===== src/rtl/line_follow_pkg.sv =====
// Shared types and constants for the line-follower route controller.
package line_follow_pkg;

    // Route table action codes; 5..7 are reserved and end the route in FAULT.
    localparam logic [2:0] ACT_STRAIGHT = 3'd0;
    localparam logic [2:0] ACT_LEFT     = 3'd1;
    localparam logic [2:0] ACT_RIGHT    = 3'd2;
    localparam logic [2:0] ACT_UTURN    = 3'd3;
    localparam logic [2:0] ACT_STOP     = 3'd4;

    // Motor direction pairs as {a, b}.
    localparam logic [1:0] DIR_FWD = 2'b10;
    localparam logic [1:0] DIR_REV = 2'b01;
    localparam logic [1:0] DIR_OFF = 2'b00;

    // Duty cycles used by the manoeuvres.
    localparam logic [3:0] DC_STRAIGHT = 4'd8;
    localparam logic [3:0] DC_PIVOT    = 4'd6;

    // Default sensor thresholds (12-bit ADC counts).
    localparam logic [11:0] DEF_THRESH_HI = 12'd1000;
    localparam logic [11:0] DEF_THRESH_LO = 12'd200;

    typedef enum logic [2:0] {
        ST_IDLE,
        ST_FOLLOW,
        ST_DISPATCH,
        ST_BLIND,
        ST_SEEK,
        ST_EXIT,
        ST_DONE,
        ST_FAULT
    } state_e;

    // States in which the robot is parked and the route table may be rewritten.
    function automatic logic is_rest_state(input state_e s);
        return (s == ST_IDLE) || (s == ST_DONE) || (s == ST_FAULT);
    endfunction

endpackage


===== src/rtl/node_detector.sv =====
// Threshold compare plus debounced, re-armed node detection.
module node_detector
    import line_follow_pkg::*;
#(
    parameter logic [11:0] THRESH_HI = DEF_THRESH_HI,
    parameter logic [11:0] THRESH_LO = DEF_THRESH_LO,
    parameter int          DEBOUNCE  = 3
) (
    input  logic        clk_3125KHz,
    input  logic        rst_n,
    input  logic        en,
    input  logic [11:0] left,
    input  logic [11:0] middle,
    input  logic [11:0] right,
    output logic        node_on,
    output logic        centred,
    output logic        node_pulse
);

    localparam logic [1:0] CNT_LAST = 2'(DEBOUNCE - 1);

    logic [1:0] cnt_reg, cnt_next;
    logic       armed_reg, armed_next;

    assign node_on = (left > THRESH_HI) && (middle > THRESH_HI) && (right > THRESH_HI);
    assign centred = (middle > THRESH_HI) && (left < THRESH_LO) && (right < THRESH_LO);

    // Count consecutive node cycles while enabled; a confirmed node disarms
    // detection until the sensors have seen at least one non-node cycle.
    always_comb begin
        cnt_next   = 2'd0;
        armed_next = armed_reg;
        node_pulse = 1'b0;
        if (!node_on) begin
            armed_next = 1'b1;
        end
        if (en && armed_reg && node_on) begin
            if (cnt_reg == CNT_LAST) begin
                node_pulse = 1'b1;
                armed_next = 1'b0;
            end else begin
                cnt_next = cnt_reg + 2'd1;
            end
        end
    end

    // Debounce counter and arm flag; starts disarmed so a robot parked on a
    // node does not fire on its first FOLLOW cycles.
    always_ff @(posedge clk_3125KHz) begin
        if (!rst_n) begin
            cnt_reg   <= 2'd0;
            armed_reg <= 1'b0;
        end else begin
            cnt_reg   <= cnt_next;
            armed_reg <= armed_next;
        end
    end

endmodule


===== src/rtl/node_turn_sequencer.sv =====
// Route-level sequencer between the line follower and the motor PWM driver.
module node_turn_sequencer
    import line_follow_pkg::*;
#(
    parameter int          ROUTE_LEN = 12,
    parameter logic [11:0] THRESH_HI = DEF_THRESH_HI,
    parameter logic [11:0] THRESH_LO = DEF_THRESH_LO,
    parameter int          DEBOUNCE  = 3,
    parameter int          TURN_MIN  = 15625,
    parameter int          TURN_MAX  = 1562500
) (
    input  logic        clk_3125KHz,
    input  logic        rst_n,
    input  logic        start,
    input  logic        abort,
    input  logic [11:0] left,
    input  logic [11:0] middle,
    input  logic [11:0] right,
    input  logic        lf_m1_a,
    input  logic        lf_m1_b,
    input  logic        lf_m2_a,
    input  logic        lf_m2_b,
    input  logic [3:0]  lf_dc1,
    input  logic [3:0]  lf_dc2,
    input  logic        route_wr_en,
    input  logic [3:0]  route_wr_addr,
    input  logic [2:0]  route_wr_data,
    output logic        m1_a,
    output logic        m1_b,
    output logic        m2_a,
    output logic        m2_b,
    output logic [3:0]  dc1,
    output logic [3:0]  dc2,
    output logic [3:0]  node_idx,
    output logic        busy,
    output logic        done,
    output logic        fault
);

    localparam logic [3:0]  LAST_IDX   = 4'(ROUTE_LEN - 1);
    localparam logic [20:0] BLIND_LAST = 21'(TURN_MIN - 1);
    localparam logic [20:0] UTURN_LAST = 21'(2 * TURN_MIN - 1);
    localparam logic [20:0] SEEK_LAST  = 21'(TURN_MAX - 1);

    state_e      state_reg, state_next;
    logic [20:0] turn_cnt_reg, turn_cnt_next;
    logic [2:0]  act_reg, act_next;
    logic [3:0]  node_idx_next;
    logic        advance;
    logic [2:0]  route_mem [16];
    logic [2:0]  route_rd_reg;
    logic [1:0]  m1_next, m2_next;
    logic [3:0]  dc1_next, dc2_next;
    logic        node_on, centred, node_pulse;

    node_detector #(
        .THRESH_HI (THRESH_HI),
        .THRESH_LO (THRESH_LO),
        .DEBOUNCE  (DEBOUNCE)
    ) u_node_detector (
        .clk_3125KHz (clk_3125KHz),
        .rst_n       (rst_n),
        .en          (state_reg == ST_FOLLOW),
        .left        (left),
        .middle      (middle),
        .right       (right),
        .node_on     (node_on),
        .centred     (centred),
        .node_pulse  (node_pulse)
    );

    // Next-state logic; pin values are derived from the state being entered
    // so pins change on the same edge as the state.
    always_comb begin
        state_next    = state_reg;
        turn_cnt_next = turn_cnt_reg + 21'd1;
        act_next      = act_reg;
        node_idx_next = node_idx;
        advance       = 1'b0;
        case (state_reg)
            ST_IDLE, ST_DONE, ST_FAULT: begin
                if (start) begin
                    state_next    = ST_FOLLOW;
                    node_idx_next = 4'd0;
                end
            end
            ST_FOLLOW: begin
                if (node_pulse) state_next = ST_DISPATCH;
            end
            ST_DISPATCH: begin
                act_next = route_rd_reg;
                case (route_rd_reg)
                    ACT_STRAIGHT:                  state_next = ST_EXIT;
                    ACT_LEFT, ACT_RIGHT, ACT_UTURN: state_next = ST_BLIND;
                    ACT_STOP:                      state_next = ST_DONE;
                    default:                       state_next = ST_FAULT;
                endcase
            end
            ST_BLIND: begin
                if (turn_cnt_reg == ((act_reg == ACT_UTURN) ? UTURN_LAST : BLIND_LAST)) begin
                    state_next = ST_SEEK;
                end
            end
            ST_SEEK: begin
                if (centred) begin
                    advance = 1'b1;
                end else if (turn_cnt_reg == SEEK_LAST) begin
                    state_next = ST_FAULT;
                end
            end
            ST_EXIT: begin
                if (!node_on) advance = 1'b1;
            end
            default: state_next = ST_IDLE;
        endcase

        // The last route entry finishes the route; node_idx never wraps.
        if (advance) begin
            if (node_idx == LAST_IDX) begin
                state_next = ST_DONE;
            end else begin
                state_next    = ST_FOLLOW;
                node_idx_next = node_idx + 4'd1;
            end
        end

        if (abort) state_next = ST_IDLE;

        // The turn/seek counter restarts on every state change.
        if (state_next != state_reg) turn_cnt_next = 21'd0;

        m1_next  = DIR_OFF;
        m2_next  = DIR_OFF;
        dc1_next = 4'd0;
        dc2_next = 4'd0;
        case (state_next)
            ST_FOLLOW: begin
                m1_next  = {lf_m1_a, lf_m1_b};
                m2_next  = {lf_m2_a, lf_m2_b};
                dc1_next = lf_dc1;
                dc2_next = lf_dc2;
            end
            ST_DISPATCH: begin
                m1_next  = {m1_a, m1_b};
                m2_next  = {m2_a, m2_b};
                dc1_next = dc1;
                dc2_next = dc2;
            end
            ST_BLIND, ST_SEEK: begin
                m1_next  = (act_next == ACT_LEFT) ? DIR_REV : DIR_FWD;
                m2_next  = (act_next == ACT_LEFT) ? DIR_FWD : DIR_REV;
                dc1_next = DC_PIVOT;
                dc2_next = DC_PIVOT;
            end
            ST_EXIT: begin
                m1_next  = DIR_FWD;
                m2_next  = DIR_FWD;
                dc1_next = DC_STRAIGHT;
                dc2_next = DC_STRAIGHT;
            end
            default: ;
        endcase
    end

    // State, counters and registered output pins.
    always_ff @(posedge clk_3125KHz) begin
        if (!rst_n) begin
            state_reg    <= ST_IDLE;
            turn_cnt_reg <= 21'd0;
            act_reg      <= ACT_STOP;
            node_idx     <= 4'd0;
            {m1_a, m1_b} <= DIR_OFF;
            {m2_a, m2_b} <= DIR_OFF;
            dc1          <= 4'd0;
            dc2          <= 4'd0;
            busy         <= 1'b0;
            done         <= 1'b0;
            fault        <= 1'b0;
        end else begin
            state_reg    <= state_next;
            turn_cnt_reg <= turn_cnt_next;
            act_reg      <= act_next;
            node_idx     <= node_idx_next;
            {m1_a, m1_b} <= m1_next;
            {m2_a, m2_b} <= m2_next;
            dc1          <= dc1_next;
            dc2          <= dc2_next;
            busy         <= !is_rest_state(state_next);
            done         <= (state_next == ST_DONE);
            fault        <= (state_next == ST_FAULT);
        end
    end

    // Route table; writes land only while parked, reset fills it with STOP.
    always_ff @(posedge clk_3125KHz) begin
        if (!rst_n) begin
            for (int i = 0; i < 16; i++) route_mem[i] <= ACT_STOP;
        end else if (route_wr_en && is_rest_state(state_reg)) begin
            route_mem[route_wr_addr] <= route_wr_data;
        end
    end

    // Registered table read of the current entry; node_idx is stable for
    // several FOLLOW cycles before any DISPATCH consumes it.
    always_ff @(posedge clk_3125KHz) begin
        if (!rst_n) begin
            route_rd_reg <= ACT_STOP;
        end else begin
            route_rd_reg <= route_mem[node_idx];
        end
    end

endmodule


===== config.mk =====
export PLATFORM = ihp-sg13g2
export DESIGN_NAME = node_turn_sequencer
export DESIGN_NICKNAME = d
export VERILOG_FILES = /design/src/rtl/line_follow_pkg.sv /design/src/rtl/node_detector.sv /design/src/rtl/node_turn_sequencer.sv
export SDC_FILE = /design/constraint.sdc
export NUM_CORES = 1
export LEC_CHECK = 0
export BUFFER_PORTS_ARGS = -buffer_cell sg13g2_buf_2
export CAP_MARGIN = 20
export CORE_UTILIZATION = 63
export CTS_BUF_LIST = sg13g2_buf_16
export DETAILED_ROUTE_END_ITERATION = 8
export PLACE_DENSITY = 0.88
export SLEW_MARGIN = 30
export SYNTH_ARGS = -nofsm -noshare
export SYNTH_HDL_FRONTEND = slang
export SYNTH_HIERARCHICAL = 1
export SYNTH_SLANG_ARGS = --single-unit

===== constraint.sdc =====
create_clock -name clk_3125KHz -period 4.4 [get_ports clk_3125KHz]
set_input_delay 0.44 -clock clk_3125KHz [delete_from_list [all_inputs] [get_ports clk_3125KHz]]
set_output_delay 0.44 -clock clk_3125KHz [all_outputs]
set_load 0.005 [all_outputs]

===== ihp-sg13g2_excerpts/config.mk =====
# Excerpt of ihp-sg13g2/config.mk
# A value set with ?= is a default, which the design's own settings replace.
export DONT_USE_CELLS += \
sg13g2_lgcp_1 \
sg13g2_sighold \
sg13g2_slgcp_1 \
sg13g2_dfrbp_2
export MIN_ROUTING_LAYER    ?= Metal2
export MAX_ROUTING_LAYER    ?= Metal5

===== ihp-sg13g2_excerpts/tech.lef =====
# Excerpt of ihp-sg13g2/lef/sg13g2_tech.lef
LAYER Metal2
  TYPE ROUTING ;
  DIRECTION VERTICAL ;
  PITCH 0.48 ;
  WIDTH 0.20 ;
END Metal2
LAYER Metal3
  TYPE ROUTING ;
  DIRECTION HORIZONTAL ;
  PITCH 0.42 ;
  WIDTH 0.20 ;
END Metal3
LAYER Metal4
  TYPE ROUTING ;
  DIRECTION VERTICAL ;
  PITCH 0.48 ;
  WIDTH 0.20 ;
END Metal4
LAYER Metal5
  TYPE ROUTING ;
  DIRECTION HORIZONTAL ;
  PITCH 0.42 ;
  WIDTH 0.20 ;
END Metal5
# Excerpt of ihp-sg13g2/lef/sg13g2_stdcell.lef
SITE CoreSite
  CLASS CORE ;
  SIZE 0.48 BY 3.78 ;
END CoreSite

===== ihp-sg13g2_excerpts/setRC.tcl =====
# Excerpt of ihp-sg13g2/setRC.tcl
# kohm/um and pF/um, for estimates until the routed wires are extracted.
set_layer_rc -layer Metal2 -resistance 2.53519E-03 -capacitance 1.69121E-04
set_layer_rc -layer Metal3 -resistance 1.54329E-03 -capacitance 1.82832E-04
set_layer_rc -layer Metal4 -resistance 6.31424E-04 -capacitance 1.66454E-04
set_layer_rc -layer Metal5 -resistance 6.84051E-04 -capacitance 8.57431E-05
set_wire_rc -signal -resistance 2.07259E-03 -capacitance 1.73072E-04
set_wire_rc -clock -resistance 2.48603E-03 -capacitance 1.44812E-04

===== ihp-sg13g2_excerpts/cells.lib =====
/* An excerpt, not the whole library; the values are those that the flow read. It holds, for a
   selection of cell families, the type with the most instances after synthesis of run 1. Some cells
   of the worst setup path after synthesis of run 1 are included. Delay tables are given for some
   arcs of that path. Everything else is left out. */
/* ihp-sg13g2/lib/sg13g2_stdcell_typ_1p20V_25C.lib */
library (sg13g2_stdcell_typ_1p20V_25C) {
  delay_model : table_lookup;
  capacitive_load_unit (1,pf);
  leakage_power_unit : "1pW";
  time_unit : "1ns";
  voltage_unit : "1V";
  input_threshold_pct_fall : 50;
  input_threshold_pct_rise : 50;
  nom_temperature : 25;
  nom_voltage : 1.2;
  output_threshold_pct_fall : 50;
  output_threshold_pct_rise : 50;
  slew_lower_threshold_pct_fall : 20;
  slew_lower_threshold_pct_rise : 20;
  slew_upper_threshold_pct_fall : 80;
  slew_upper_threshold_pct_rise : 80;
  operating_conditions (sg13g2_stdcell_typ_1p20V_25C) {
    process : 1;
    temperature : 25;
    voltage : 1.2;
  }
  lu_table_template (TIMING_DELAY_7x7ds1) {
    variable_1 : input_net_transition;
    variable_2 : total_output_net_capacitance;
  }
  cell (sg13g2_buf_4) {
    area : 14.5152;
    pin (X) {
      direction : "output";
      function : "A";
      timing () {
        related_pin : "A";
        timing_sense : positive_unate;
        timing_type : combinational;
        cell_fall (TIMING_DELAY_7x7ds1) {
          index_1 ("0.0186, 0.0966, 0.174, 0.3294, 0.6408, 1.263, 2.5074");
          index_2 ("0.001, 0.0936, 0.156, 0.2592, 0.432, 0.72, 1.2");
          values ( \
            "0.0624446, 0.126646, 0.162059, 0.219971, 0.3164, 0.47678, 0.744084", \
            "0.0998451, 0.165055, 0.200625, 0.258456, 0.354944, 0.515315, 0.782426", \
            "0.124525, 0.191821, 0.227359, 0.285247, 0.381483, 0.541902, 0.809068", \
            "0.159644, 0.231784, 0.267445, 0.325087, 0.421314, 0.581694, 0.848629", \
            "0.206049, 0.287523, 0.324136, 0.381138, 0.476863, 0.636349, 0.903047", \
            "0.260422, 0.356317, 0.393672, 0.451581, 0.546171, 0.704788, 0.970741", \
            "0.316414, 0.433542, 0.476436, 0.536923, 0.632485, 0.792146, 1.05667" \
          );
        }
      }
    }
    pin (A) {
      direction : "input";
      capacitance : 0.00370215;
    }
  }
  cell (sg13g2_dfrbpq_1) {
    area : 48.9888;
    cell_leakage_power : 510.516;
    pin (Q) {
      direction : "output";
      function : "IQ";
    }
    pin (CLK) {
      direction : "input";
      capacitance : 0.00276968;
    }
    pin (D) {
      direction : "input";
      capacitance : 0.00141962;
    }
    pin (RESET_B) {
      direction : "input";
      capacitance : 0.00508666;
    }
    ff (IQ,IQN) {
      clear : "RESET_B'";
      clocked_on : "CLK";
      next_state : "D";
    }
  }
  cell (sg13g2_nand2_1) {
    area : 7.2576;
    cell_leakage_power : 81.2456;
    pin (Y) {
      direction : "output";
      function : "!(A*B)";
    }
    pin (A) {
      direction : "input";
      capacitance : 0.00288593;
    }
    pin (B) {
      direction : "input";
      capacitance : 0.00297812;
    }
  }
  cell (sg13g2_nor2_1) {
    area : 7.2576;
    cell_leakage_power : 82.9235;
    pin (Y) {
      direction : "output";
      function : "!(A+B)";
    }
    pin (A) {
      direction : "input";
      capacitance : 0.00304068;
    }
    pin (B) {
      direction : "input";
      capacitance : 0.00291906;
    }
  }
  cell (sg13g2_xnor2_1) {
    area : 14.5152;
    pin (Y) {
      direction : "output";
      function : "!(A^B)";
      timing () {
        related_pin : "B";
        timing_sense : non_unate;
        timing_type : combinational;
        cell_rise (TIMING_DELAY_7x7ds1) {
          index_1 ("0.0186, 0.0966, 0.174, 0.3294, 0.6408, 1.263, 2.5074");
          index_2 ("0.001, 0.0234, 0.039, 0.0648, 0.108, 0.18, 0.3");
          values ( \
            "0.04714, 0.18021, 0.270233, 0.418857, 0.667403, 1.08137, 1.77114", \
            "0.0754391, 0.216223, 0.306536, 0.455278, 0.70431, 1.11826, 1.80917", \
            "0.0931871, 0.250497, 0.341779, 0.490536, 0.739384, 1.15429, 1.84316", \
            "0.117208, 0.310498, 0.410206, 0.56315, 0.812356, 1.22616, 1.91621", \
            "0.149833, 0.402467, 0.524303, 0.697577, 0.959387, 1.37655, 2.06584", \
            "0.191337, 0.52849, 0.685582, 0.903255, 1.20989, 1.66133, 2.36013", \
            "0.243792, 0.692733, 0.905899, 1.19166, 1.58563, 2.13011, 2.91259" \
          );
        }
      }
    }
    pin (A) {
      direction : "input";
      capacitance : 0.00562179;
    }
    pin (B) {
      direction : "input";
      capacitance : 0.00508831;
    }
  }
}

# Cells and area after synthesis of run 1, for the excerpt's cell types
synth_cells_by_type:
  columns: ["lib_cell", "n", "area_um2"]
  rows:
  - ["dfrbpq_1", 100, 4898.9]
  - ["nand2_1", 65, 471.7]
  - ["nor2_1", 64, 464.5]
  - ["xnor2_1", 12, 174.2]
  - ["buf_4", 8, 116.1]
  - ["other types (35)", 342, 3860.7]
  - ["total", 591, 9986.2]

# Slew, load and delay along the worst setup path after synthesis of run 1
# No wires, ideal clock.
synth_path_start:
  path_type: "input -> register"
  port_arrival_ns: 0.4400
synth_path_arcs:
  columns: ["lib_cell", "pins", "edge_in_out", "input_slew_ns", "fanout", "output_load_pF", "cell_delay_ns", "out_arrival_ns"]
  rows:
  - ["nand3_1", "C to Y", "rise to fall", 0.0000, 1, 0.0024, 0.0595, 0.4995]
  - ["or4_1", "C to X", "fall to fall", 0.0436, 1, 0.0030, 0.1824, 0.6819]
  - ["a22oi_1", "A2 to Y", "fall to rise", 0.0422, 5, 0.0132, 0.1424, 0.8242]
  - ["and2_1", "B to X", "rise to rise", 0.1503, 1, 0.0023, 0.1204, 0.9446]
  - ["nand2b_1", "A_N to Y", "rise to rise", 0.0269, 2, 0.0093, 0.0799, 1.0245]
  - ["a21oi_2", "A1 to Y", "rise to fall", 0.0548, 9, 0.0248, 0.1032, 1.1277]
  - ["a221oi_1", "A1 to Y", "fall to rise", 0.0936, 2, 0.0057, 0.1765, 1.3042]
  - ["nand4_1", "D to Y", "rise to fall", 0.1405, 1, 0.0036, 0.1398, 1.4440]
  - ["buf_4", "A to X", "fall to fall", 0.0872, 6, 0.0157, 0.1057, 1.5496]
  - ["and2_1", "B to X", "fall to fall", 0.0293, 3, 0.0100, 0.0891, 1.6388]
  - ["xnor2_1", "B to Y", "fall to rise", 0.0416, 1, 0.0031, 0.0683, 1.7071]
  - ["nand4_1", "D to Y", "rise to fall", 0.0619, 1, 0.0036, 0.1177, 1.8248]
  - ["buf_4", "A to X", "fall to fall", 0.0868, 3, 0.0199, 0.1084, 1.9332]
  - ["buf_8", "A to X", "fall to fall", 0.0323, 10, 0.0307, 0.0800, 2.0133]
  - ["nor2_1", "A to Y", "fall to rise", 0.0274, 1, 0.0014, 0.0470, 2.0603]
synth_path_end:
  arrival_time_ns: 2.0603
  t_required_ns: 4.2789
  setup_slack_ns: 2.2186

==> results of run 1 <==
through the flow:
stage | cells | utilization
finish | 780 | 0.785
global route | 780 | 0.785
CTS | 780 | 0.785
detailed placement | 751 | 0.730
global placement | 751 | 0.730
floorplan | 689 | -
power by group through the flow:
stage / Combinational [mW] / Clock (mW) / Sequential [mW]
2_1_floorplan: 0.0561 / 0 / 1.24
3_3_place_gp: 0.0781 / 0 / 1.24
3_5_place_dp: 0.0813 / 0 / 1.24
4_1_cts: 0.0827 / 0.847 / 1.23
5_1_grt: 0.0955 / 0.882 / 1.23
6_report: 0.0857 / 0.836 / 1.23
cells in the final DEF (no fill, tap or decap), drive strengths merged:
cell type  Yosys  final
nand2b        21     21
nor4           9      9
o21ai         47     47
a22oi          8      8
nor2b         10     10
or4            7      7
nand3         30     30
buf           40    120
a21oi         38     38
nor3          29     29
a221oi         5      5
nand4          7      7
dfrbpq       100    100
and3           3      3
nand2         68     68
nor2          66     66
a21o           4      4
and4           5      5
xnor2         12     12
and2          17     17
mux2           6      6
or3            3      3
nand3b         5      5
xor2          11     11
or2            2      2
inv           22     34
tiehi          2    100
mux4          13     13
layout make-up:
class	instances	area, um^2
multi-input cells	426	4420
repair buffers	103	889
flip-flops and latches	100	4900
clock buffers	17	771
clock inverters	12	65.3
fillers	569	3260
tie cells	100	726
inverters	22	125
Yosys cell counts, drive strengths merged:
library cell / instances / area, um^2
dfrbpq: 100 / 4900
nand2: 68 / 504
nor2: 66 / 486
o21ai: 47 / 426
buf: 40 / 517
a21oi: 38 / 356
nand3: 30 / 272
nor3: 29 / 270
inv: 22 / 125
nand2b: 21 / 191
and2: 17 / 154
mux4: 13 / 495
xnor2: 12 / 174
xor2: 11 / 160
nor2b: 10 / 94.3
nor4: 9 / 98.0
a22oi: 8 / 86.8
nand4: 7 / 76.2
or4: 7 / 107
mux2: 6 / 109
a221oi: 5 / 72.6
and4: 5 / 72.6
nand3b: 5 / 63.5
a21o: 4 / 50.8
and3: 3 / 38.1
or3: 3 / 39.9
or2: 2 / 18.1
tiehi: 2 / 14.5
dlygate4sd2: 1 / 14.5
worst max-delay path by stage:
stage	from	endpoint	slack (ns)	cells past startpoint
after floorplan	left[8]	turn_cnt_reg[10]	2.22	15
after global routing	middle[1]	turn_cnt_reg[19]	1.57	13
after detailed placement	left[8]	turn_cnt_reg[19]	1.62	14
final	middle[1]	turn_cnt_reg[19]	1.73	13
after CTS	middle[1]	turn_cnt_reg[19]	1.80	13
after global placement	left[9]	turn_cnt_reg[16]	1.74	15
critical path: cells and delay by family:
| kind | cells | cell delay, ns |
|---|---|---|
| xor gates and xnor gates | 1 | 0.10 |
| and+or+nand+nor | 10 | 1.93 |
| buffers and inverters | 2 | 0.28 |
per-layer routing:
| layer | share of wire | GRT usage | vias up | routed length [um] |
|---|---|---|---|---|
| Metal2 | 0.59 | 0.305 | 2181 | 11600 |
| Metal1 | - | - | 2401 | - |
| Metal4 | 0.050 | 0.00192 | 0 | 990 |
| Metal5 | 0 | 0 | - | 0 |
| Metal3 | 0.36 | 0.133 | 187 | 7090 |
cells by family (layout without fill, tap and decap cells):
logic type | count (synthesis) | in the layout
simple gates | 282 | 282
xor+xnor | 23 | 23
mux | 19 | 19
flops | 100 | 100
compound gates | 102 | 102
other cells | 2 | 100
buf+inv | 63 | 154
==> impl_metrics.csv, run 1 <==
group,metric,value,unit
setup_path,reg2reg_depth,10,
pwr,power_leakage,288,nW
synthesis,ys_types,40,
grt,track_usage,0.105,
clock_network,clk_path_buf_depth,2,
timing,fmaxAchievable,0.375,GHz
clock_network,cts.sinks,100,
layout,final_area,0.0119,mm^2
route,drt-wirelength-per-cell,25.3,um
floorplan,nWellTaps,0,
hold_path,hp-start,"u_node_detector/cnt_reg[0]",
grt,grt_pass1_vias,4631,
layout,area_delta_synth_final,19.1,%
synthesis,syn_inst,591,
timing,setup_tns,0,ns
clock_network,clk_latency,0.22,ns
synthesis,muxShareOfSynthArea,0.0605,
pwr,ir_drop,10.9,mV
synthesis,syn-cell-area,0.00999,mm^2
synthesis,ys_warn_count,4,
setup_path,cpPeakStageDelay,0.33,ns
layout,largest_reg_flops,48,
layout,diodes,0,
timing,rsz0062_at_grt,"no",
clock_network,cts_tree,"built",
route,vias,4769,
placed_design,gp_congestion,0.475,
pwr,clkPwrFrac,0.389,
clock_network,post_cts_resize_count,0,
synthesis,syn_avg_cell_area,16.9,um^2
setup_path,r2r_end,"turn_cnt_reg[19]",
timing,hold_violations,0,
synthesis,synthSimpleGateAreaFrac,0.249,
timing,timing.final.crit_period,2.67,ns
pwr,switching_power,331,uW
route,viasPerCell,6.11,
hold_path,min_path_cells,1,
setup_path,r2r_setup_slack,2.05,ns
floorplan,die_x,161,um
synthesis,post_synth_xor_area_fraction,0.0334,
hold_path,min_to,"u_node_detector/cnt_reg[1]",
route,ant_nets,0,
grt,antenna_found_initial,0,
pwr,finalPower,2.15,mW
synthesis,synth_compound_area_frac,0.0994,
grt,overflow,0,
floorplan,dieArea,0.0259,mm^2
floorplan,ios,79,
synthesis,ys_seq_elements,100,
flow_run,cap_viol_max_count,0,
layout,drive_gt1_frac,0.140,
pwr,seqPwrFrac,0.572,
clock_network,root_buffer,"buf_16",
hold_path,min_path_type,"register to register",
timing,fin_hold_ws,0.279,ns
placed_design,post-place-ws,1.62,ns
synthesis,synth_comb_area_leader,"simple AND/OR/NAND/NOR gates",
setup_path,reg2reg_from,"state_reg[2]",
timing,report.final.slew_viol_count,0,
clock_network,clkTransAtPathRegs,0.03,ns
route,drc_errors,0,
placed_design,dpl_cell_area,0.0111,mm^2
clock_network,numCtsBuffers,17,
floorplan,initial_core_util,0.659,
synthesis,ys_seq_area_frac,0.491,
setup_path,critical_path_class,"input pin to register",
setup_path,start_kind,"input pin",
floorplan,num_rows,32,
layout,nets,830,
clock_network,h-tree-depth,4,
clock_network,cts_hold_buf,0,
pwr,pwr_density_cell,181,mW/mm^2
setup_path,crit_slowest_cell,"nand4_1",
setup_path,path_max_fanout,8,
grt,grt_start_max_net_pins,17,
placed_design,port_buffers,78,
timing,slew_headroom,0.856,
timing,tightest_slew,0.362,ns
timing,setup_ws,1.73,ns
placed_design,hpwlAfterDp,14.6,mm
outcome,status,"complete, but fails checks",
setup_path,cp.arrival,2.76,ns
route,postRouteWirelength,19.7,mm
clock_network,postCtsSetupBuffers,0,
setup_path,crit_chain,"buf_2, nor4_1, or3_1, nand2_1, and2_1, nor4_1, nand4_1, nand4_1, and2_1, xnor2_1, nand4_1, buf_1, nor2_1",
timing,skew,0.0159,ns
floorplan,die_h,161,um
pwr,p_int,1.82,mW
pwr,power.share.switching,0.154,
route,drt_iter0_markers,345,
timing,post-route-period-util,0.607,
floorplan,core-area,0.0152,mm^2
outcome,failed_checks,"fanout limit",
grt,grt_pass1_wl,31.1,mm
route,drtPass1Iterations,5,
pwr,comb_power_share,0.040,
setup_path,cp.required,4.49,ns
setup_path,worst_setup_path_end_kind,"register",
timing,drv_fanout,1,
timing,setup_viol,0,
setup_path,crit_top_cell,"nand4_1",
(Power assumes the default switching activity.)
==> inputs of run 2 (changes only) <==
- CORE_UTILIZATION: 63 -> 52
- PLACE_DENSITY: 0.88 -> 0.78
- clock period: 4.4 -> 2.4 ns (I/O delays scaled with it)
==> run 2 against run 1 <==
  * The flow still finishes with violations (fanout limit)
  * Sequential share of layout area decreased by 0.15 points
  * Combinational power increased by 81%
  * Critical path depth unchanged
  * First-iteration DRC count fell by 28%
  * Wire length decreased by 7.3%
  * Clock-buffer cell count unchanged
  * Clock power increased by 84%
  * Clock skew shrank 0.0085 ns
  * Non-clock buffer count rose by 6
  * Critical path type is now register to register
  * Largest power group unchanged
==> impl_metrics.csv, run 2 (synthesis gave the netlist of run 1 again) <==
group,metric,value,unit
grt,grt_pass1_vias,4576,
clock_network,root_buffer,"buf_16",
clock_network,cts.sinks,100,
floorplan,core-area,0.0188,mm^2
route,viasPerCell,5.81,
clock_network,numCtsBuffers,17,
clock_network,cts_tree,"built",
pwr,power_leakage,499,nW
setup_path,cp.required,2.48,ns
layout,area_delta_synth_final,19.5,%
clock_network,clk_path_buf_depth,2,
floorplan,die_x,174,um
setup_path,cpPeakStageDelay,0.23,ns
hold_path,min_path_type,"input pin to register",
flow_run,cap_viol_max_count,0,
pwr,finalPower,3.95,mW
grt,track_usage,0.0825,
grt,grt_util_metal3,0.117,
floorplan,num_rows,36,
clock_network,clkTransAtPathRegs,0.03,ns
clock_network,cts_hold_buf,0,
route,drc_errors,0,
timing,timing.final.crit_period,2.14,ns
timing,hold_violations,0,
floorplan,nWellTaps,0,
route,drt_iter0_markers,250,
layout,largest_reg_flops,48,
grt,antenna_found_initial,0,
grt,grtUsagemetal4,0.000448,
setup_path,worst_setup_path_end_kind,"register",
timing,post-route-period-util,0.892,
setup_path,cp_num_buf_inv,1,
timing,tightest_slew,0.324,ns
floorplan,ios,79,
timing,slew_headroom,0.871,
pwr,pwr_density_cell,331,mW/mm^2
setup_path,path_delay_family,"simple AND/OR/NAND/NOR gates",
grt,top_usage_layer,"Metal2",
timing,setup_viol,0,
timing,fin_hold_ws,0.208,ns
layout,fillCellCount,928,
outcome,failed_checks,"fanout limit",
clock_network,post_cts_resize_count,0,
floorplan,die_h,174,um
layout,nets,836,
timing,setup_tns,0,ns
setup_path,crit_slowest_cell,"o21ai_1",
layout,drive_gt1_frac,0.139,
placed_design,gp_congestion,0.511,
grt,grt_start_max_net_pins,17,
clock_network,h-tree-depth,4,
setup_path,start_kind,"register",
setup_path,path_max_fanout,8,
timing,fmaxAchievable,0.467,GHz
grt,metal2_usage,0.226,
pwr,ir_drop,6.01,mV
timing,skew,0.00737,ns
grt,overflow,0,
layout,diodes,0,
timing,rsz0062_at_grt,"no",
route,vias,4563,
route,postRouteWirelength,18.2,mm
setup_path,critical_path_class,"register to register",
placed_design,port_buffers,78,
clock_network,postCtsSetupBuffers,0,
floorplan,initial_core_util,0.531,
floorplan,dieArea,0.0301,mm^2
clock_network,clk_latency,0.22,ns
layout,layout_common_cells,"100 x dfrbpq_1, 100 x tiehi, 78 x buf_2, 65 x nand2_1, 64 x nor2_1",
setup_path,cp.arrival,2.23,ns
timing,drv_fanout,1,
route,ant_nets,0,
route,drtPass1Iterations,4,
grt,grt_pass1_wl,29.1,mm
setup_path,crit_chain,"nand2b_1, nor2_1, nand2_1, nor3_1, and3_1, o21ai_1, a22oi_1, nand2_1, o21ai_1, xor2_1, nand4_1, buf_1, nor2_1",
layout,fin_util,0.634,
timing,report.final.slew_viol_count,0,
route,drt-wirelength-per-cell,23.2,um
outcome,status,"complete, but fails checks",
placed_design,hpwlAfterDp,14.6,mm
[run 2: cell types whose count changed in the layout (fill, tap and decap cells not counted)]
cell and change:
buf_1 +6
[run 2: final cells by class]
| type | instances | area (um^2) | area share |
|---|---|---|---|
| clock buffers | 17 | 771 | 0.0646 |
| clock inverters | 12 | 65.3 | 0.00547 |
| inverters | 22 | 125 | 0.0105 |
| multi-input cells | 426 | 4420 | 0.370 |
| flip-flops and latches | 100 | 4900 | 0.410 |
| tie cells | 100 | 726 | 0.0608 |
| repair buffers | 109 | 933 | 0.0781 |
[run 2: worst paths after layout]
check | depth (start not counted) | slack, ns | startpoint | end
min reg2reg | 2 | 0.29 | route_mem[12][1] | route_mem[12][1]
max reg2reg | 13 | 0.26 | state_reg[2] | turn_cnt_reg[9]
min | 3 | 0.21 | route_wr_data[0] | route_mem[9][0]
max | 13 | 0.26 | state_reg[2] | turn_cnt_reg[9]
[run 2: tightest hold or removal path, cell delays in order]
cell and delay [ns]:
buf_2 0.07, nand2_1 0.04, o21ai_1 0.04
[run 2: metal layers]
layer,part of all wire,routed length (um),vias to the layer above
Metal1,-,-,2403
Metal2,0.57,10400,2062
Metal3,0.40,7300,95
Metal5,0.0020,36,-
Metal4,0.027,498,3
[run 2: report_power, final]
group	internal (mW)	switching [mW]
clock	1.04	0.501
combinational	0.0597	0.0951
sequential	2.24	0.0106
[run 2: metrics by stage]
step                      cells  cell area (um^2)  worst slack, ns
final                       786             11900            0.258
after global routing        786             11900           0.0299
after CTS                   786             11900            0.240
after detailed placement    757             11100           0.0684
after global placement      757             11100            0.181
after floorplan             689             10700            0.419
==> inputs of run 3 (changes only) <==
- PLACE_DENSITY: 0.78 -> 0.83
- SYNTH_HIERARCHICAL: 1 -> not set
==> run 3 against run 2 <==
  * The run still ends with fanout limit unresolved
  * Worst setup slack worse by 0.022 ns
  * Die area is essentially flat
  * Utilization increased by 0.61 points
  * Sequential cell count is the same
  * Maximum frequency down 1.0%
  * Critical endpoint is now turn_cnt_reg[15]
==> impl_metrics.csv, run 3 <==
group,metric,value,unit
outcome,status,"complete, but fails checks",
outcome,failed_checks,"fanout limit",
synthesis,synth.area.top_cells,"dfrbpq_1 49%, nand2_1 4.7%, mux4_1 4.6%",
grt,grt_start_max_net_pins,17,
synthesis,syn_inst,595,
layout,diodes,0,
floorplan,die_x,174,um
route,vias,4791,
setup_path,path_max_fanout,7,
grt,overflow,0,
setup_path,critical_path_class,"register to register",
floorplan,dieArea,0.0301,mm^2
synthesis,synth.top_cell.area_share,0.490,
route,wl_metal4,953,um
route,ant_nets,0,
synthesis,ys_seq_elements,100,
setup_path,reg2reg_depth,10,
clock_network,clk_path_buf_depth,2,
clock_network,h-tree-depth,4,
clock_network,clkTransAtPathRegs,0.03,ns
synthesis,ys_warn_count,1,
pwr,seqPwrFrac,0.570,
grt,grt_pass1_vias,4810,
route,wl_metal3,8.07,mm
layout,multi_input_area,0.00452,mm^2
pwr,comb_power_share,0.041,
route,postRouteWirelength,19.0,mm
layout,layout_common_cells,"100 x dfrbpq_1, 100 x tiehi, 79 x buf_2, 65 x nand2_1, 47 x nor2_1",
placed_design,gp_congestion,0.591,
grt,track_usage,0.0869,
route,viasPerCell,6.07,
grt,grt_pass1_wl,30.8,mm
clock_network,post_cts_resize_count,0,
layout,area_delta_synth_final,20.6,%
pwr,switching_power,612,uW
placed_design,port_buffers,78,
setup_path,r2r_setup_slack,0.24,ns
floorplan,core-area,0.0188,mm^2
timing,setup_ws,0.237,ns
pwr,p_int,3.34,mW
setup_path,worst_setup_path_end_kind,"register",
pwr,clkPwrFrac,0.388,
clock_network,root_buffer,"buf_16",
layout,drive_gt1_frac,0.153,
setup_path,start_kind,"register",
timing,hold_violations,0,
pwr,pwr_density_cell,328,mW/mm^2
hold_path,min_path_cells,3,
route,wl_metal2,9.92,mm
clock_network,postCtsSetupBuffers,0,
setup_path,reg2reg_from,"turn_cnt_reg[0]",
timing,post-route-period-util,0.901,
floorplan,ios,79,
floorplan,initial_core_util,0.531,
clock_network,clk_latency,0.21,ns
floorplan,num_rows,36,
route,drtPass1Iterations,5,
synthesis,ys_types,35,
synthesis,synth.most_common_cell,"dfrbpq_1",
grt,antenna_found_initial,0,
timing,drv_fanout,1,
route,drc_errors,0,
placed_design,post-place-ws,0.130,ns
timing,timing.final.crit_period,2.16,ns
synthesis,ys_top_cells_by_count,"100 x dfrbpq_1, 65 x nand2_1, 47 x nor2_1",
clock_network,cts_tree,"built",
clock_network,numCtsBuffers,17,
route,drt-wirelength-per-cell,24.0,um
pwr,power.share.switching,0.155,
pwr,power_leakage,489,nW
synthesis,syn-cell-area,0.00999,mm^2
pwr,finalPower,3.95,mW
placed_design,hpwlAfterDp,14.7,mm
layout,largest_reg_flops,48,
timing,report.final.slew_viol_count,0,
timing,fmaxAchievable,0.462,GHz
synthesis,dominantRegCellSynth,"dfrbpq_1",
hold_path,min_to,"dc2[1]",
timing,tightest_slew,0.543,ns
clock_network,cts.sinks,100,
hold_path,min_path_type,"input pin to register",
flow_run,cap_viol_max_count,0,
synthesis,synth_area_leader_cell,"dfrbpq_1",
timing,skew,0.00452,ns
timing,slew_headroom,0.783,
clock_network,cts_hold_buf,0,
placed_design,placedCellCount,760,
pwr,ir_drop,7.25,mV
hold_path,hp-start,"lf_dc2[1]",
timing,rsz0062_at_grt,"no",
timing,setup_tns,0,ns
setup_path,cp.required,2.49,ns
layout,regArea,0.00490,mm^2
layout,finalNonFillerCells,789,
floorplan,nWellTaps,0,
floorplan,die_h,174,um
setup_path,r2r_end,"turn_cnt_reg[15]",
synthesis,syn_avg_cell_area,16.8,um^2
layout,fillCellCount,934,
route,drt_iter0_markers,373,
setup_path,cp.arrival,2.26,ns
setup_path,cp-startpoint,"turn_cnt_reg[0]",
layout,nets,839,
timing,setup_viol,0,
synthesis,ys_seq_area_frac,0.490,
timing,fin_hold_ws,0.209,ns
run 3: cell count changes in the layout (fill, tap and decap cells not counted), sizes merged, moves of 4 or more:
cell and change:
nor3 -11, nand4 +9, nor2b +7, o21ai -7, nand2b -10, mux2 +7, and3 +4, or2 +6
inv +6, or4 -4, a221oi +6
run 3: critical path: stages, from the launching register on:
cell and delay, ns:
dfrbpq_1 0.26, and2_1 0.17, nand4_1 0.16, nor4_1 0.22, o21ai_1 0.13, and2_1 0.13
a221oi_1 0.21, xnor2_1 0.14, nand4_1 0.29, buf_1 0.25, nor2_2 0.08
run 3: per-layer routing:
layer / GRT usage / share of wire / up-vias
Metal5: 0 / 0.00069 / -
Metal1: - / - / 2426
Metal4: 0.00388 / 0.050 / 3
Metal2: 0.225 / 0.52 / 2172
Metal3: 0.131 / 0.43 / 190
run 3: how the worst max path moves through the flow:
| stage | to | slack, ns | depth (start not counted) |
|---|---|---|---|
| 2_1_floorplan | turn_cnt_reg[12] | 0.54 | 11 |
| 3_3_place_gp | turn_cnt_reg[14] | 0.29 | 11 |
| 3_5_place_dp | turn_cnt_reg[18] | 0.13 | 11 |
| 4_1_cts | turn_cnt_reg[15] | 0.30 | 11 |
| 5_1_grt | turn_cnt_reg[15] | 0.05 | 10 |
| 6_report | turn_cnt_reg[15] | 0.24 | 10 |
run 3: layout make-up:
type,instances,share of cell area
clock buffers,17,0.0640
inverters,28,0.0126
clock inverters,12,0.00542
tie cells,100,0.0602
repair buffers,107,0.0763
flip-flops and latches,100,0.407
multi-input cells,425,0.375
run 3: power by group through the flow:
stage          logic (mW)  clock network [mW]  registers, mW
4_1_cts             0.158                1.56           2.25
3_3_place_gp        0.153                   0           2.27
2_1_floorplan       0.110                   0           2.27
6_report            0.163                1.54           2.26
5_1_grt             0.182                1.62           2.26
3_5_place_dp        0.157                   0           2.27
run 3: cells by family after synthesis:
family / share of synthesized area
AND/OR/NAND/NOR: 0.249
AO/OA/AOI/OAI: 0.0999
flip-flops: 0.490
buffers and inverters: 0.0568
multiplexers: 0.0694
XOR/XNOR: 0.0334
other: 0.000727
run 3: per-stage QoR:
step / utilization / instance area [um^2]
finish: 0.641 / 12000
global route: 0.641 / 12000
CTS: 0.641 / 12000
detailed placement: 0.596 / 11200
global placement: 0.596 / 11200
floorplan: - / 10700
